### src/rtl/ulpi_pkg.sv
// ulpi_pkg: shared types and constants for the ULPI transmit path.
//   ulpi_arb_state_t  : TX arbiter ownership state (idle / packet / register)
//   ULPI_TX_CMD_REGW  : TX CMD prefix for an immediate register write
//   ULPI_TX_CMD_REGR  : TX CMD prefix for an immediate register read
package ulpi_pkg;

    typedef enum logic [1:0] {
        S_IDLE = 2'd0,
        S_PKT  = 2'd1,
        S_REG  = 2'd2
    } ulpi_arb_state_t;

    // Upper two bits of the TX CMD byte; the low six bits carry the address.
    localparam logic [7:0] ULPI_TX_CMD_REGW = 8'h80;
    localparam logic [7:0] ULPI_TX_CMD_REGR = 8'hC0;

endpackage

### src/rtl/ulpi_tx_arbiter.sv
// ulpi_tx_arbiter: shares the ULPI TX stream between the link-layer packet
// transmitter (pkt_*) and the PHY register-access controller (reg_*).
// A grant is taken only in idle while the PHY is not driving the bus, and is
// held from the first beat until the accepted tlast beat; one idle bubble
// separates consecutive transfers.
//
// Parameters:
//   MAX_WAIT    : register-request aging limit in cycles (>= 1); only used
//                 when ULPI_TX_ARB_AGING_EN is defined.
// Ports:
//   ulpi_clk, ulpi_rst_n            : 60 MHz clock, async active-low reset
//   pkt_tvalid/tready/tdata/tlast   : packet requester stream (first byte TX CMD)
//   reg_tvalid/tready/tdata/tlast   : register requester stream
//   tx_tvalid/tready/tdata/tlast    : stream to the ULPI TX engine
//   rx_busy                         : PHY owns the bus (dir high or RX valid)
//   grant_pkt, grant_reg            : current owner, one-hot or both low
//
// Build option:
//   ULPI_TX_ARB_AGING_EN : when defined, a register request that has waited
//                          MAX_WAIT cycles wins a simultaneous arbitration.
//                          Undefined gives strict packet priority.
module ulpi_tx_arbiter
    import ulpi_pkg::*;
#(
    parameter int unsigned MAX_WAIT = 64
) (
    input  logic       ulpi_clk,
    input  logic       ulpi_rst_n,

    input  logic       pkt_tvalid,
    output logic       pkt_tready,
    input  logic [7:0] pkt_tdata,
    input  logic       pkt_tlast,

    input  logic       reg_tvalid,
    output logic       reg_tready,
    input  logic [7:0] reg_tdata,
    input  logic       reg_tlast,

    output logic       tx_tvalid,
    input  logic       tx_tready,
    output logic [7:0] tx_tdata,
    output logic       tx_tlast,

    input  logic       rx_busy,

    output logic       grant_pkt,
    output logic       grant_reg
);

    ulpi_arb_state_t state_q;
    ulpi_arb_state_t state_d;
    logic            last_beat;
    logic            reg_promote;

    // ------------------------------------------------------------------
    // Optional aging of the register request
    // ------------------------------------------------------------------
`ifdef ULPI_TX_ARB_AGING_EN
    localparam int unsigned         WAIT_W   = $clog2(MAX_WAIT + 1);
    localparam logic [WAIT_W-1:0]   WAIT_MAX = WAIT_W'(MAX_WAIT);

    logic [WAIT_W-1:0] reg_wait;

    // Clearing on entry to S_REG takes precedence over the increment that
    // would otherwise happen in the same idle cycle.
    always_ff @(posedge ulpi_clk or negedge ulpi_rst_n) begin
        if (!ulpi_rst_n) begin
            reg_wait <= '0;
        end else if ((state_d == S_REG) && (state_q != S_REG)) begin
            reg_wait <= '0;
        end else if (reg_tvalid && (state_q != S_REG) && (reg_wait != WAIT_MAX)) begin
            reg_wait <= reg_wait + WAIT_W'(1);
        end
    end

    assign reg_promote = (reg_wait == WAIT_MAX);
`else
    logic max_wait_unused;

    assign max_wait_unused = (MAX_WAIT != 0);
    assign reg_promote     = 1'b0;
`endif

    // ------------------------------------------------------------------
    // State register
    // ------------------------------------------------------------------
    always_ff @(posedge ulpi_clk or negedge ulpi_rst_n) begin
        if (!ulpi_rst_n) begin
            state_q <= S_IDLE;
        end else begin
            state_q <= state_d;
        end
    end

    // ------------------------------------------------------------------
    // Stream routing: purely combinational from the current owner
    // ------------------------------------------------------------------
    always_comb begin
        tx_tvalid  = 1'b0;
        tx_tdata   = '0;
        tx_tlast   = 1'b0;
        pkt_tready = 1'b0;
        reg_tready = 1'b0;
        unique case (state_q)
            S_PKT: begin
                tx_tvalid  = pkt_tvalid;
                tx_tdata   = pkt_tdata;
                tx_tlast   = pkt_tlast;
                pkt_tready = tx_tready;
            end
            S_REG: begin
                tx_tvalid  = reg_tvalid;
                tx_tdata   = reg_tdata;
                tx_tlast   = reg_tlast;
                reg_tready = tx_tready;
            end
            default: begin
            end
        endcase
    end

    assign last_beat = tx_tvalid & tx_tready & tx_tlast;

    // ------------------------------------------------------------------
    // Next-state logic
    // ------------------------------------------------------------------
    // Owner tvalid gaps and rx_busy during a transfer do not release the
    // grant; only an accepted tlast beat does.
    always_comb begin
        state_d = state_q;
        unique case (state_q)
            S_IDLE: begin
                if (!rx_busy) begin
                    if (pkt_tvalid && !(reg_tvalid && reg_promote)) begin
                        state_d = S_PKT;
                    end else if (reg_tvalid) begin
                        state_d = S_REG;
                    end
                end
            end
            S_PKT, S_REG: begin
                if (last_beat) begin
                    state_d = S_IDLE;
                end
            end
            default: begin
                state_d = S_IDLE;
            end
        endcase
    end

    assign grant_pkt = (state_q == S_PKT);
    assign grant_reg = (state_q == S_REG);

endmodule

### config.mk
export PLATFORM = ihp-sg13g2
export DESIGN_NAME = ulpi_tx_arbiter
export DESIGN_NICKNAME = d
export VERILOG_FILES = /design/src/rtl/ulpi_pkg.sv /design/src/rtl/ulpi_tx_arbiter.sv
export SDC_FILE = /design/constraint.sdc
export NUM_CORES = 1
export LEC_CHECK = 0
export ABC_AREA = 1
export BUFFER_PORTS_ARGS = -buffer_cell sg13g2_buf_2
export CAP_MARGIN = 20
export CORE_AREA = 20 20 83 86
export CTS_CLUSTER_SIZE = 4
export DETAILED_ROUTE_END_ITERATION = 7
export DIE_AREA = 0 0 103 106
export PLACE_DENSITY_LB_ADDON = 0.15
export RECOVER_POWER = 100
export SLEW_MARGIN = 10
export SYNTH_ARGS = -nofsm -noshare
export SYNTH_HDL_FRONTEND = slang
export SYNTH_SLANG_ARGS = --single-unit
### constraint.sdc
create_clock -name ulpi_clk -period 0.9 [get_ports ulpi_clk]
set_input_delay 0.09 -clock ulpi_clk [delete_from_list [all_inputs] [get_ports ulpi_clk]]
set_output_delay 0.09 -clock ulpi_clk [all_outputs]
set_load 0.01 [all_outputs]
### Yosys cells after proc, flatten, opt, wreduce, memory -nomap -nowiden

Index checks and enable logic that the tools add are counted.

| storage, ports and cells | value |
|---|---|
| bits in registers | 2 |
| input port bits | 24 |
| output and inout port bits | 14 |
| logic and storage cells | 21 |

| operators by class | value |
|---|---|
| eq/ne operators | 5 |
| muxes and demuxes | 10 |
| bitwise gates (word level) | 2 |
| reduce and logical (&&, ||, !) cells | 3 |

Operators with widths:

| kind | count |
|---|---|
| 8-bit case mux with 2 select lines | 1 |
| 2-bit 2-to-1 mux | 4 |
| 2-bit inequality test, second input constant | 2 |
| 1-bit case mux with 2 select lines | 2 |
| 2-bit case mux with 2 select lines | 1 |
| 3-bit inequality test, second input constant | 1 |
| 3-bit AND reduction | 1 |
| 1-bit bitwise AND | 2 |
| 2-bit by 1-bit equality test with 1-bit output, second input constant | 1 |
| 2-bit equality test, second input constant | 1 |
| 2-bit zero test | 1 |
| 1-bit 2-to-1 mux | 2 |
| 2-bit OR reduction | 1 |

### Logic depth before layout (Yosys ltp)

Gate-level depths: netlist (run 1).

| logic depth | value |
|---|---|
| depth after elaboration | 6 |
| gate-level depth with buffers | 8 |
| gate-level depth less buffers | 8 |

### Worst setup path before layout (run 1)

Ideal clock, no wire load.

| timing | value |
|---|---|
| kind | register to register |
| from | register state_q[0] |
| to | register state_q[1] |
| setup time | 0.120 ns |
| arrival | 0.703 ns |
| path slack | 0.077 ns |
| stages on the path, launching flop included | 8 |
| clock period less this slack | 0.823 ns |
| cells stage by stage | dfrbpq_1 -> inv_2 -> nor2_1 -> inv_2 -> nand2_1 -> nand2_1 -> nand3_1 -> nand2_1 |

| on the way | value |
|---|---|
| cells in the longest elaborated chain, start to end | 6 |
| elaborated cells between the ends (all ways) | 13 |

Ends and longest elaborated chain:

| item | line | RTL |
|---|---|---|
| start, declared | ulpi_tx_arbiter.sv:51 | `ulpi_arb_state_t state_q;` |
| start signal, assigned | ulpi_tx_arbiter.sv:92 | `state_q <= state_d;` |
| 2-bit by 1-bit equality test with 1-bit output (*) | n/a |  |
| via grant_pkt | ulpi_tx_arbiter.sv:47 | `output logic grant_pkt,` |
| 1-bit case mux with 2 select lines | ulpi_tx_arbiter.sv:105 | `unique case (state_q)` |
| 1-bit bitwise AND (2 in series) | ulpi_tx_arbiter.sv:123 | `assign last_beat = tx_tvalid & tx_tready & tx_tlast;` |
| 2-bit inequality test (no line) | n/a |  |
| 3-bit AND reduction (no line) | n/a |  |

Mark *: on every way through the listed nets, which the timed path passes. The rest lies on a longest branch.
A chain may end at the register's enable or synchronous reset.

### Worst setup path after layout (run 1)

| timing | value |
|---|---|
| from | register state_q[1] |
| to | register state_q[1] |

| on the way | value |
|---|---|
| cells in the longest elaborated chain, start to end | 6 |
| elaborated cells between the ends (all ways) | 13 |

Ends and longest elaborated chain:

| item | line |
|---|---|
| 2-bit equality test / 2-bit by 1-bit equality test with 1-bit output (equally long branches) | ulpi_tx_arbiter.sv:105, ulpi_tx_arbiter.sv:132 |
| 1-bit case mux with 2 select lines | ulpi_tx_arbiter.sv:105 |
| 1-bit bitwise AND (2 in series) | ulpi_tx_arbiter.sv:123 |
| 2-bit inequality test (no line) | n/a |
| 3-bit AND reduction (no line) | n/a |

Parallel ways exist; a longest one is shown, timed or not.

==> flow_summary.json, run 1 <==
{
  "status": "finished, final reports clean",
  "fillers": 291,
  "grt_pass1_wl_mm": 3.40,
  "reg_top3": "state_q (2)",
  "fin_skew_ps": 0.420,
  "critPathBufInv": 2,
  "ys_seq_area_share_pct": 18.7,
  "holdBufCountCts": 0,
  "cts_buffer_depth": 2,
  "regMostFlops": "state_q",
  "synthSimpleGateAreaFrac_pct": 46.7,
  "drc": 0,
  "final_core_util_pct": 28.0,
  "grt_max_degree": 9,
  "syn_area_sq_um": 524,
  "critPathRequiredTime_ps": 910,
  "crit_path_start_kind": "register",
  "worstMarginPinSlew_ps": 111,
  "cts_root_buffer": "buf_2",
  "grt_usage_pct": 2.99,
  "fmax_mhz": 1130,
  "synth_area_leaders": "nand2_1 (21%), dfrbpq_1 (19%), nand3_1 (14%)",
  "clk_latency_ps": 130,
  "finalSetupViolations": 0,
  "synth_nets": 81,
  "p_leak_nw": 171,
  "placed_area_sq_um": 904,
  "fin_nets": 135,
  "cts_tree": "done",
  "syn_inst": 57,
  "tapCellCount": 0,
  "fin_crit_ps": 881,
  "viasPerCell": 4.49,
  "power.total_w": 0.00109,
  "ys_ff_latch": 2,
  "die_w_microns": 103,
  "rsz0062_at_grt": "yes",
  "num_rows": 16,
  "clk_pin_slew_ps": 20,
  "numClockSinks": 2,
  "place_congestion": 0.519,
  "synth_area_per_cell_sq_um": 9.20,
  "drv_fanout": 0,
  "largest_reg_flops": 2,
  "cts_max_level": 1,
  "core_area_sq_mm": 0.00377,
  "worstPathMaxFanout": 4,
  "cpPeakStageDelay_ps": 210,
  "drv_slew": 0,
  "final_area_sq_mm": 0.00106,
  "synth-xor-area-share_pct": 0,
  "wire_per_inst_microns": 21.2,
  "drt_pass1_iterations": 3,
  "crit_chain": "inv_4 -> nor2_2 -> nand2_2 -> nand2_2 -> nand3_1 -> buf_2 -> nand3_1 -> nand2_1",
  "yosysTopAreaCellShare_pct": 20.8,
  "drt_iter0_drc": 11,
  "antenna_cells": 0,
  "crit_family": "simple AND/OR/NAND/NOR gates",
  "grt_overflow_total": 0,
  "synth.distinct_cells": 13,
  "hp-class": "primary input to async pin",
  "critPathKind": "register to register",
  "synth_compound_area_share_pct": 15.6,
  "slowest_stage": "dfrbpq_2",
  "hold_violations": 0,
  "maxCapViolCount": 0,
  "powerDensity_mw_per_mm2": 1030,
  "area_growth_pct": 102,
  "fp.dieH_microns": 106,
  "wl_mm": 2.32,
  "end_kind": "register",
  "numPortBuffers": 37,
  "dp_cells": 98,
  "place_hpwl_mm": 1.98,
  "antenna_found_initial": 0,
  "grt_pass1_vias": 534,
  "fin_cells": 109,
  "synthMuxAreaShare_pct": 0,
  "fin_crit_sh_pct": 97.9,
  "drtAntennaViolNets": 0,
  "peakVddDrop_mv": 5.54,
  "synth_comb_area_leader": "simple AND/OR/NAND/NOR gates",
  "synth_area_leader_cell": "nand2_1",
  "io_pins": 38,
  "die_area_sq_mm": 0.0109,
  "vias": 489,
  "drive_gt1_share_pct": 56.0,
  "start_util_pct": 13.9,
  "cts_buffers": 3,
  "maxSlewHeadroom_pct": 95.6,
  "arrival_ps": 890,
  "yosysWarnings": 1
}
synth_stat cells:
master	n
nor3_1	2
nand3b_1	1
nand2_1	15
dfrbpq_1	2
nor2_1	3
buf_2	1
inv_4	1
inv_2	2
nand3_1	8
o21ai_1	8
inv_1	12
a21oi_1	1
nor2_2	1
power breakdown:
part	internal, W	switching, W	total (W)
logic	0.000377	0.000397	0.000774
clock network	0.0000645	0.0000301	0.0000948
registers	0.000184	0.0000362	0.000220
metrics by stage:
stage	setup WS [ps]	setup TNS, ps	hold WS [ps]
after floorplan	77.0	0	187
after global placement	-12.9	-23.7	264
after detailed placement	-55.4	-307	261
after CTS	8.30	0	128
after global routing	-59.3	-291	145
final	18.7	0	149
per-layer routing:
layer   up-vias  wire length [microns]  GRT usage, %  share of wire, %
Metal1      282                      -             -                 -
Metal2      203                   1400          7.82                60
Metal3        4                    912          4.61                39
Metal4        0                      4             0              0.17
Metal5        -                      0             0                 0
worst paths after layout:
kind,startpoint,endpoint,slack (ps),cells after the start
min in group ulpi_clk,pkt_tvalid,state_q[1]$_DFFE_PN0P_,200,4
worst min-delay path,ulpi_rst_n,state_q[1]$_DFFE_PN0P_,150,1
worst max register to register,state_q[1]$_DFFE_PN0P_,state_q[1]$_DFFE_PN0P_,20,8
worst min register to register,state_q[1]$_DFFE_PN0P_,state_q[1]$_DFFE_PN0P_,420,3
max in group asynchronous,ulpi_rst_n,state_q[0]$_DFFE_PN0P_,730,1
worst max-delay path,state_q[1]$_DFFE_PN0P_,state_q[1]$_DFFE_PN0P_,20,8
cells by family after synthesis:
family	Yosys count
simple gates	30
flops	2
compound gates	9
buf+inv	16
what timing repair did:
action,CTS,global route
endpoints found under the setup margin,10,11
setup buffers,5,4
gates resized for setup,6,14
pin swaps,1,6
hold endpoints to repair,0,0
cell usage in the layout, fill, tap and decap left out:
cell type / Yosys / final
buf_1: 0 / 10
a21oi_1: 1 / 1
nand3_1: 8 / 8
nor3_1: 2 / 2
buf_2: 1 / 41
nand2_2: 0 / 10
nor2_1: 3 / 1
inv_4: 1 / 2
nand3b_1: 1 / 1
inv_2: 2 / 1
o21ai_1: 8 / 8
inv_1: 12 / 12
dfrbpq_2: 0 / 2
nor2_2: 1 / 3
buf_8: 0 / 2
nand2_1: 15 / 5
cell type report:
| cell class | count | area, sq um | share of cell area, % |
|---|---|---|---|
| Multi-Input combinational cell | 39 | 370 | 35.0 |
| Sequential cell | 2 | 102 | 9.61 |
| Inverter | 15 | 94.3 | 8.92 |
| Timing Repair Buffer | 50 | 464 | 43.9 |
| Clock buffer | 3 | 27.2 | 2.57 |
Note: power is estimated with default switching activity, not from simulation.
==> inputs of run 2 (changes only) <==
--- a/config.mk
+++ b/config.mk
@@ -5,11 +5,11 @@
 export SDC_FILE = /design/constraint.sdc
 export NUM_CORES = 1
 export LEC_CHECK = 0
-export ABC_AREA = 1
+export ABC_AREA = 0
 export BUFFER_PORTS_ARGS = -buffer_cell sg13g2_buf_2
 export CAP_MARGIN = 20
 export CORE_AREA = 20 20 83 86
-export CTS_CLUSTER_SIZE = 4
+export CTS_CLUSTER_SIZE = 5
 export DETAILED_ROUTE_END_ITERATION = 7
 export DIE_AREA = 0 0 103 106
 export PLACE_DENSITY_LB_ADDON = 0.15
==> constraint.sdc (replaced) <==
create_clock -name ulpi_clk -period 0.9 [get_ports ulpi_clk]
set_input_delay 0.045 -clock ulpi_clk [delete_from_list [all_inputs] [get_ports ulpi_clk]]
set_output_delay 0.045 -clock ulpi_clk [all_outputs]
set_load 0.01 [all_outputs]
==> run 2 against run 1 <==
Effect of this change:
- fmax grew 3.5%
- wire length shrank 8.1%
- critical path depth decreased by 3
- non-clock buffer count down 5
- highest routed layer unchanged
- sequential share of layout area up 2.6 points
- synthesized cell count decreased by 35%
==> flow_summary.json, run 2 <==
{
  "antenna_found_initial": 0,
  "cts_max_level": 1,
  "die_w_microns": 103,
  "largest_reg_flops": 2,
  "grt_pass1_vias": 418,
  "synth_area_leader_cell": "a22oi_1",
  "ys_ff_latch": 2,
  "critPathKind": "register to output port",
  "finalSetupViolations": 0,
  "drc": 0,
  "synth_most_common_cell": "inv_1",
  "drt_iter0_drc": 13,
  "num_rows": 16,
  "tns_ps": 0,
  "die_area_sq_mm": 0.0109,
  "wl_mm": 2.13,
  "cts_buffer_depth": 2,
  "maxCapViolCount": 0,
  "yosysWarnings": 1,
  "synth_area_per_cell_sq_um": 11.7,
  "drt_pass1_iterations": 4,
  "drv_slew": 0,
  "fillers": 299,
  "regMostFlops": "state_q",
  "antenna_cells": 0,
  "hp-class": "primary input to async pin",
  "ys_seq_area_share_pct": 22.6,
  "fin_crit_sh_pct": 94.6,
  "viasPerCell": 4.71,
  "synth_ff_type": "dfrbpq_1",
  "arrival_ps": 810,
  "area_growth_pct": 91.6,
  "fmax_mhz": 1170,
  "grt_max_degree": 6,
  "cts_buffers": 3,
  "dpl_worst_slack_ps": 98.4,
  "worstPathMaxFanout": 5,
  "synth_nets": 61,
  "rr_startpoint": "state_q[1]$_DFFE_PN0P_",
  "crit_path_start_kind": "register",
  "syn_inst": 37,
  "synth.distinct_cells": 14,
  "worstMarginPinSlew_ps": 116,
  "numClockSinks": 2,
  "wire_per_inst_microns": 25.6,
  "grt_overflow_total": 0,
  "powerDensity_mw_per_mm2": 771,
  "io_pins": 38,
  "peakVddDrop_mv": 4.88,
  "whs_ps": 98.8,
  "fin_skew_ps": 1.01,
  "seq_area_sq_um": 102,
  "final_common_cell": "buf_2",
  "vias": 391,
  "drive_gt1_share_pct": 56.6,
  "rr_worst_depth": 2,
  "cts_root_buffer": "buf_2",
  "yosysTopAreaCellShare_pct": 25.0,
  "hold_violations": 0,
  "final.setup.worst_slack_ps": 48.6,
  "fin_nets": 109,
  "numPortBuffers": 37,
  "layout_common_cells": "buf_2 (42), inv_1 (11), a22oi_1 (10), buf_1 (5)",
  "synth_commonest_cells": "inv_1 (11), a22oi_1 (10)",
  "critPathRequiredTime_ps": 850,
  "clk_pin_slew_ps": 20,
  "maxSlewHeadroom_pct": 95.4,
  "syn_area_sq_um": 434,
  "status": "finished, final reports clean",
  "p_leak_nw": 184,
  "drv_fanout": 0,
  "fp.dieH_microns": 106,
  "place_congestion": 0.575,
  "end_kind": "output port",
  "grt_usage_pct": 2.62,
  "grt_pass1_wl_mm": 2.90,
  "regToRegSetupSlack_ps": 290,
  "rsz0062_at_grt": "yes",
  "multiInputGateArea_sq_um": 229,
  "r2r-end": "state_q[1]$_DFFE_PN0P_",
  "clk_latency_ps": 130,
  "fin_crit_ps": 851,
  "synth_area_leaders": "a22oi_1 (25%), dfrbpq_1 (23%), inv_1 (14%)",
  "core_area_sq_mm": 0.00377,
  "reg_top3": "state_q (2)",
  "cts_tree": "done",
  "tapCellCount": 0,
  "start_util_pct": 11.5,
  "drtAntennaViolNets": 0
}
==> run 2: changes by cell type after synthesis, sizes merged, moves of 2 or more <==
cell	previous run	this run
a22oi	0	10
o21ai	8	1
inv	15	11
nand2	15	1
nor2	4	1
nand3	8	1
nor2b	0	3
and2	0	2
nor3	2	0
==> run 2: routing by layer <==
metal	global-route usage [%]	up-vias	wire length, microns
Metal5	0	-	0
Metal4	0	0	1
Metal3	5.23	2	1240
Metal2	5.20	170	885
Metal1	-	219	-
==> run 2: worst max path at each step <==
stage,start,endpoint,slack (ps),depth (start not counted)
floorplan,state_q[0]$_DFFE_PN0P_,tx_tdata[0],290,4
global placement,state_q[0]$_DFFE_PN0P_,tx_tdata[0],120,5
detailed placement,state_q[0]$_DFFE_PN0P_,tx_tdata[1],100,5
CTS,state_q[0]$_DFFE_PN0P_,tx_tdata[1],2,5
global route,state_q[0]$_DFFE_PN0P_,tx_tvalid,-2,5
finish,state_q[1]$_DFFE_PN0P_,tx_tdata[6],50,5
==> run 2: power breakdown <==
group          total [W]  switching, W  internal [W]
Combinational   0.000375      0.000180      0.000195
Sequential      0.000170     0.0000168      0.000153
Clock          0.0000965     0.0000317     0.0000646
Total           0.000641      0.000228      0.000412
==> run 2: timing repair <==
action | in CTS | in global routing
endpoints found under the setup margin | 7 | 11
hold buffers | 0 | 0
resized for setup | 0 | 5
hold endpoints to repair | 0 | 0
pin swaps | 0 | 1
setup buffers | 3 | 1
==> run 2: area by class of cell <==
class,instances,share of cell area [%]
timing repair buffer,45,49.8
multi-input combinational,22,27.5
sequential,2,12.2
inverter,11,7.21
clock buffer,3,3.28
==> run 2: cells by family after synthesis <==
group           after synthesis  share of synthesized area [%]
flops                         2                           22.6
simple gates                 10                           23.5
compound gates               12                           29.2
buf+inv                      13                           24.7
==> run 2: worst max-delay path: stages (launching register included) <==
cell and delay (ps):
dfrbpq_2 200, nor2b_2 170, buf_1 120, a22oi_1 70, inv_1 40, buf_2 80
==> run 2: through the flow <==
step / utilization, % / total power, W / area, sq um / instances
after floorplan: - / 0.000368 / 434 / 37
after global placement: 20.0 / 0.000520 / 753 / 76
after detailed placement: 20.0 / 0.000520 / 753 / 76
after CTS: 21.3 / 0.000636 / 806 / 82
after global routing: 22.0 / 0.000694 / 831 / 83
final: 22.0 / 0.000641 / 831 / 83
==> inputs of run 3 (changes only) <==
--- a/config.mk
+++ b/config.mk
@@ -6,14 +6,14 @@
 export NUM_CORES = 1
 export LEC_CHECK = 0
 export ABC_AREA = 0
+export ABC_CLOCK_PERIOD_IN_PS = 900
 export BUFFER_PORTS_ARGS = -buffer_cell sg13g2_buf_2
 export CAP_MARGIN = 20
 export CORE_AREA = 20 20 83 86
 export CTS_CLUSTER_SIZE = 5
 export DETAILED_ROUTE_END_ITERATION = 7
 export DIE_AREA = 0 0 103 106
-export PLACE_DENSITY_LB_ADDON = 0.15
-export RECOVER_POWER = 100
+export PLACE_DENSITY_LB_ADDON = 0.1
 export SLEW_MARGIN = 10
 export SYNTH_ARGS = -nofsm -noshare
 export SYNTH_HDL_FRONTEND = slang
==> run 3 against run 2 <==
Effect of this change:
- via count down 0.51%
- sequential share of layout area fell by 0.16 points
- count of clock-buffer cells in the layout unchanged
- hold slack got worse by 14 ps
- first-iteration DRC count rose by 140%
- utilization increased by 0.29 points
- critical path type unchanged
==> flow_summary.json, run 3 (synthesis gave the netlist of run 2 again) <==
{
  "cpPeakStageDelay_ps": 200,
  "antenna_found_initial": 0,
  "core_area_sq_mm": 0.00377,
  "antenna_cells": 0,
  "cts_max_level": 1,
  "numClockSinks": 2,
  "reg_top3": "state_q (2)",
  "die_area_sq_mm": 0.0109,
  "die_w_microns": 103,
  "vias": 389,
  "critPathKind": "register to output port",
  "viasPerCell": 4.63,
  "crit_family": "buffers and inverters",
  "drv_slew": 0,
  "maxSlewHeadroom_pct": 95.5,
  "tns_ps": 0,
  "power.switching_w": 0.000224,
  "largest_reg_flops": 2,
  "clockPowerShare_pct": 14.8,
  "wl_mm": 2.08,
  "drt_iter0_drc": 31,
  "worstMarginPinSlew_ps": 113,
  "crit_path_start_kind": "register",
  "powerDensity_mw_per_mm2": 765,
  "clk_latency_ps": 130,
  "fin_skew_ps": 0.247,
  "fin_crit_sh_pct": 92.5,
  "drive_gt1_share_pct": 54.8,
  "whs_ps": 84.8,
  "cts_root_buffer": "buf_2",
  "p_leak_nw": 185,
  "grt_max_degree": 9,
  "grt_pass1_vias": 430,
  "numPortBuffers": 37,
  "arrival_ps": 790,
  "seqPwrFrac_pct": 26.3,
  "drt_pass1_iterations": 3,
  "fin_nets": 110,
  "critPathRequiredTime_ps": 850,
  "p_int_w": 0.000420,
  "grt_pass1_wl_mm": 3.00,
  "num_rows": 16,
  "peakVddDrop_mv": 3.70,
  "finalSetupViolations": 0,
  "fp.dieH_microns": 106,
  "clk_pin_slew_ps": 20,
  "drc": 0,
  "worstPathMaxFanout": 8,
  "layout_common_cells": "buf_2 (40), inv_1 (11), a22oi_1 (10), buf_1 (7)",
  "area_growth_pct": 94.1,
  "wire_per_inst_microns": 24.8,
  "io_pins": 38,
  "slowest_stage": "dfrbpq_2",
  "cts_buffers": 3,
  "tapCellCount": 0,
  "critPathBufInv": 3,
  "regMostFlops": "state_q",
  "drtAntennaViolNets": 0,
  "holdBufCountCts": 0,
  "crit_chain": "nor2b_2 -> buf_8 -> a22oi_1 -> inv_1 -> buf_2",
  "final_common_cell": "buf_2",
  "fin_crit_ps": 833,
  "fmax_mhz": 1200,
  "cts_buffer_depth": 2,
  "drv_fanout": 0,
  "cts_tree": "done",
  "grt_usage_pct": 2.62,
  "start_util_pct": 11.5,
  "grt_overflow_total": 0,
  "maxCapViolCount": 0,
  "hp-class": "primary input to async pin",
  "status": "finished, final reports clean",
  "combinationalPowerShare_pct": 58.9,
  "p_sw_share_pct": 34.8,
  "end_kind": "output port",
  "hold_violations": 0,
  "place_congestion": 0.559,
  "rsz0062_at_grt": "no"
}
[run 3: cell types whose count changed in the layout (fill, tap and decap cells not counted), sizes merged]
cell,before,now
buf,48,49
[run 3: layout make-up]
type,count,area (sq um)
fillers,286,2930
repair buffers,46,425
multi-input cells,22,229
flip-flops and latches,2,102
inverters,11,59.9
clock buffers,3,27.2
[run 3: worst paths after layout]
kind / to / from / depth (start not counted) / slack [ps]
worst max-delay path: tx_tdata[0] / state_q[1]$_DFFE_PN0P_ / 5 / 70
worst min-delay path: state_q[0]$_DFFE_PN0P_ / ulpi_rst_n / 1 / 80
worst max register to register: state_q[1]$_DFFE_PN0P_ / state_q[1]$_DFFE_PN0P_ / 2 / 290
worst min register to register: state_q[1]$_DFFE_PN0P_ / state_q[0]$_DFFE_PN0P_ / 1 / 280
max in group asynchronous: state_q[1]$_DFFE_PN0P_ / ulpi_rst_n / 1 / 800
min in group ulpi_clk: state_q[1]$_DFFE_PN0P_ / rx_busy / 3 / 140
[run 3: repair_timing]
item | in CTS | in global routing
setup endpoints to repair | 7 | 9
setup buffers | 6 | 0
gates resized for setup | 1 | 2
cloned | 0 | 0
[run 3: per-layer routing]
layer   track usage, %  wire length (microns)  vias to the layer above
Metal1               -                      -                      221
Metal2            5.89                    986                      168
Metal3            4.74                   1100                        0
Metal4               0                      0                        0
Metal5               0                      0                        -
[run 3: power groups by stage]
stage / combinational (W) / clock, W / sequential, W
3_5_place_dp: 0.000364 / 0 / 0.000165
3_3_place_gp: 0.000373 / 0 / 0.000166
5_1_grt: 0.000424 / 0.000104 / 0.000172
4_1_cts: 0.000388 / 0.0000987 / 0.000164
2_1_floorplan: 0.000205 / 0 / 0.000163
6_report: 0.000379 / 0.0000952 / 0.000169
[run 3: stage by stage]
stage / cells / power (W) / utilization, % / instance area (sq um) / worst slack [ps]
after floorplan: 37 / 0.000368 / - / 434 / 287
after global placement: 75 / 0.000539 / 20.1 / 758 / 96.1
after detailed placement: 75 / 0.000529 / 20.1 / 758 / 110
after CTS: 84 / 0.000651 / 22.2 / 838 / 20.0
after global routing: 84 / 0.000699 / 22.3 / 842 / 1.66
final: 84 / 0.000644 / 22.3 / 842 / 67.4
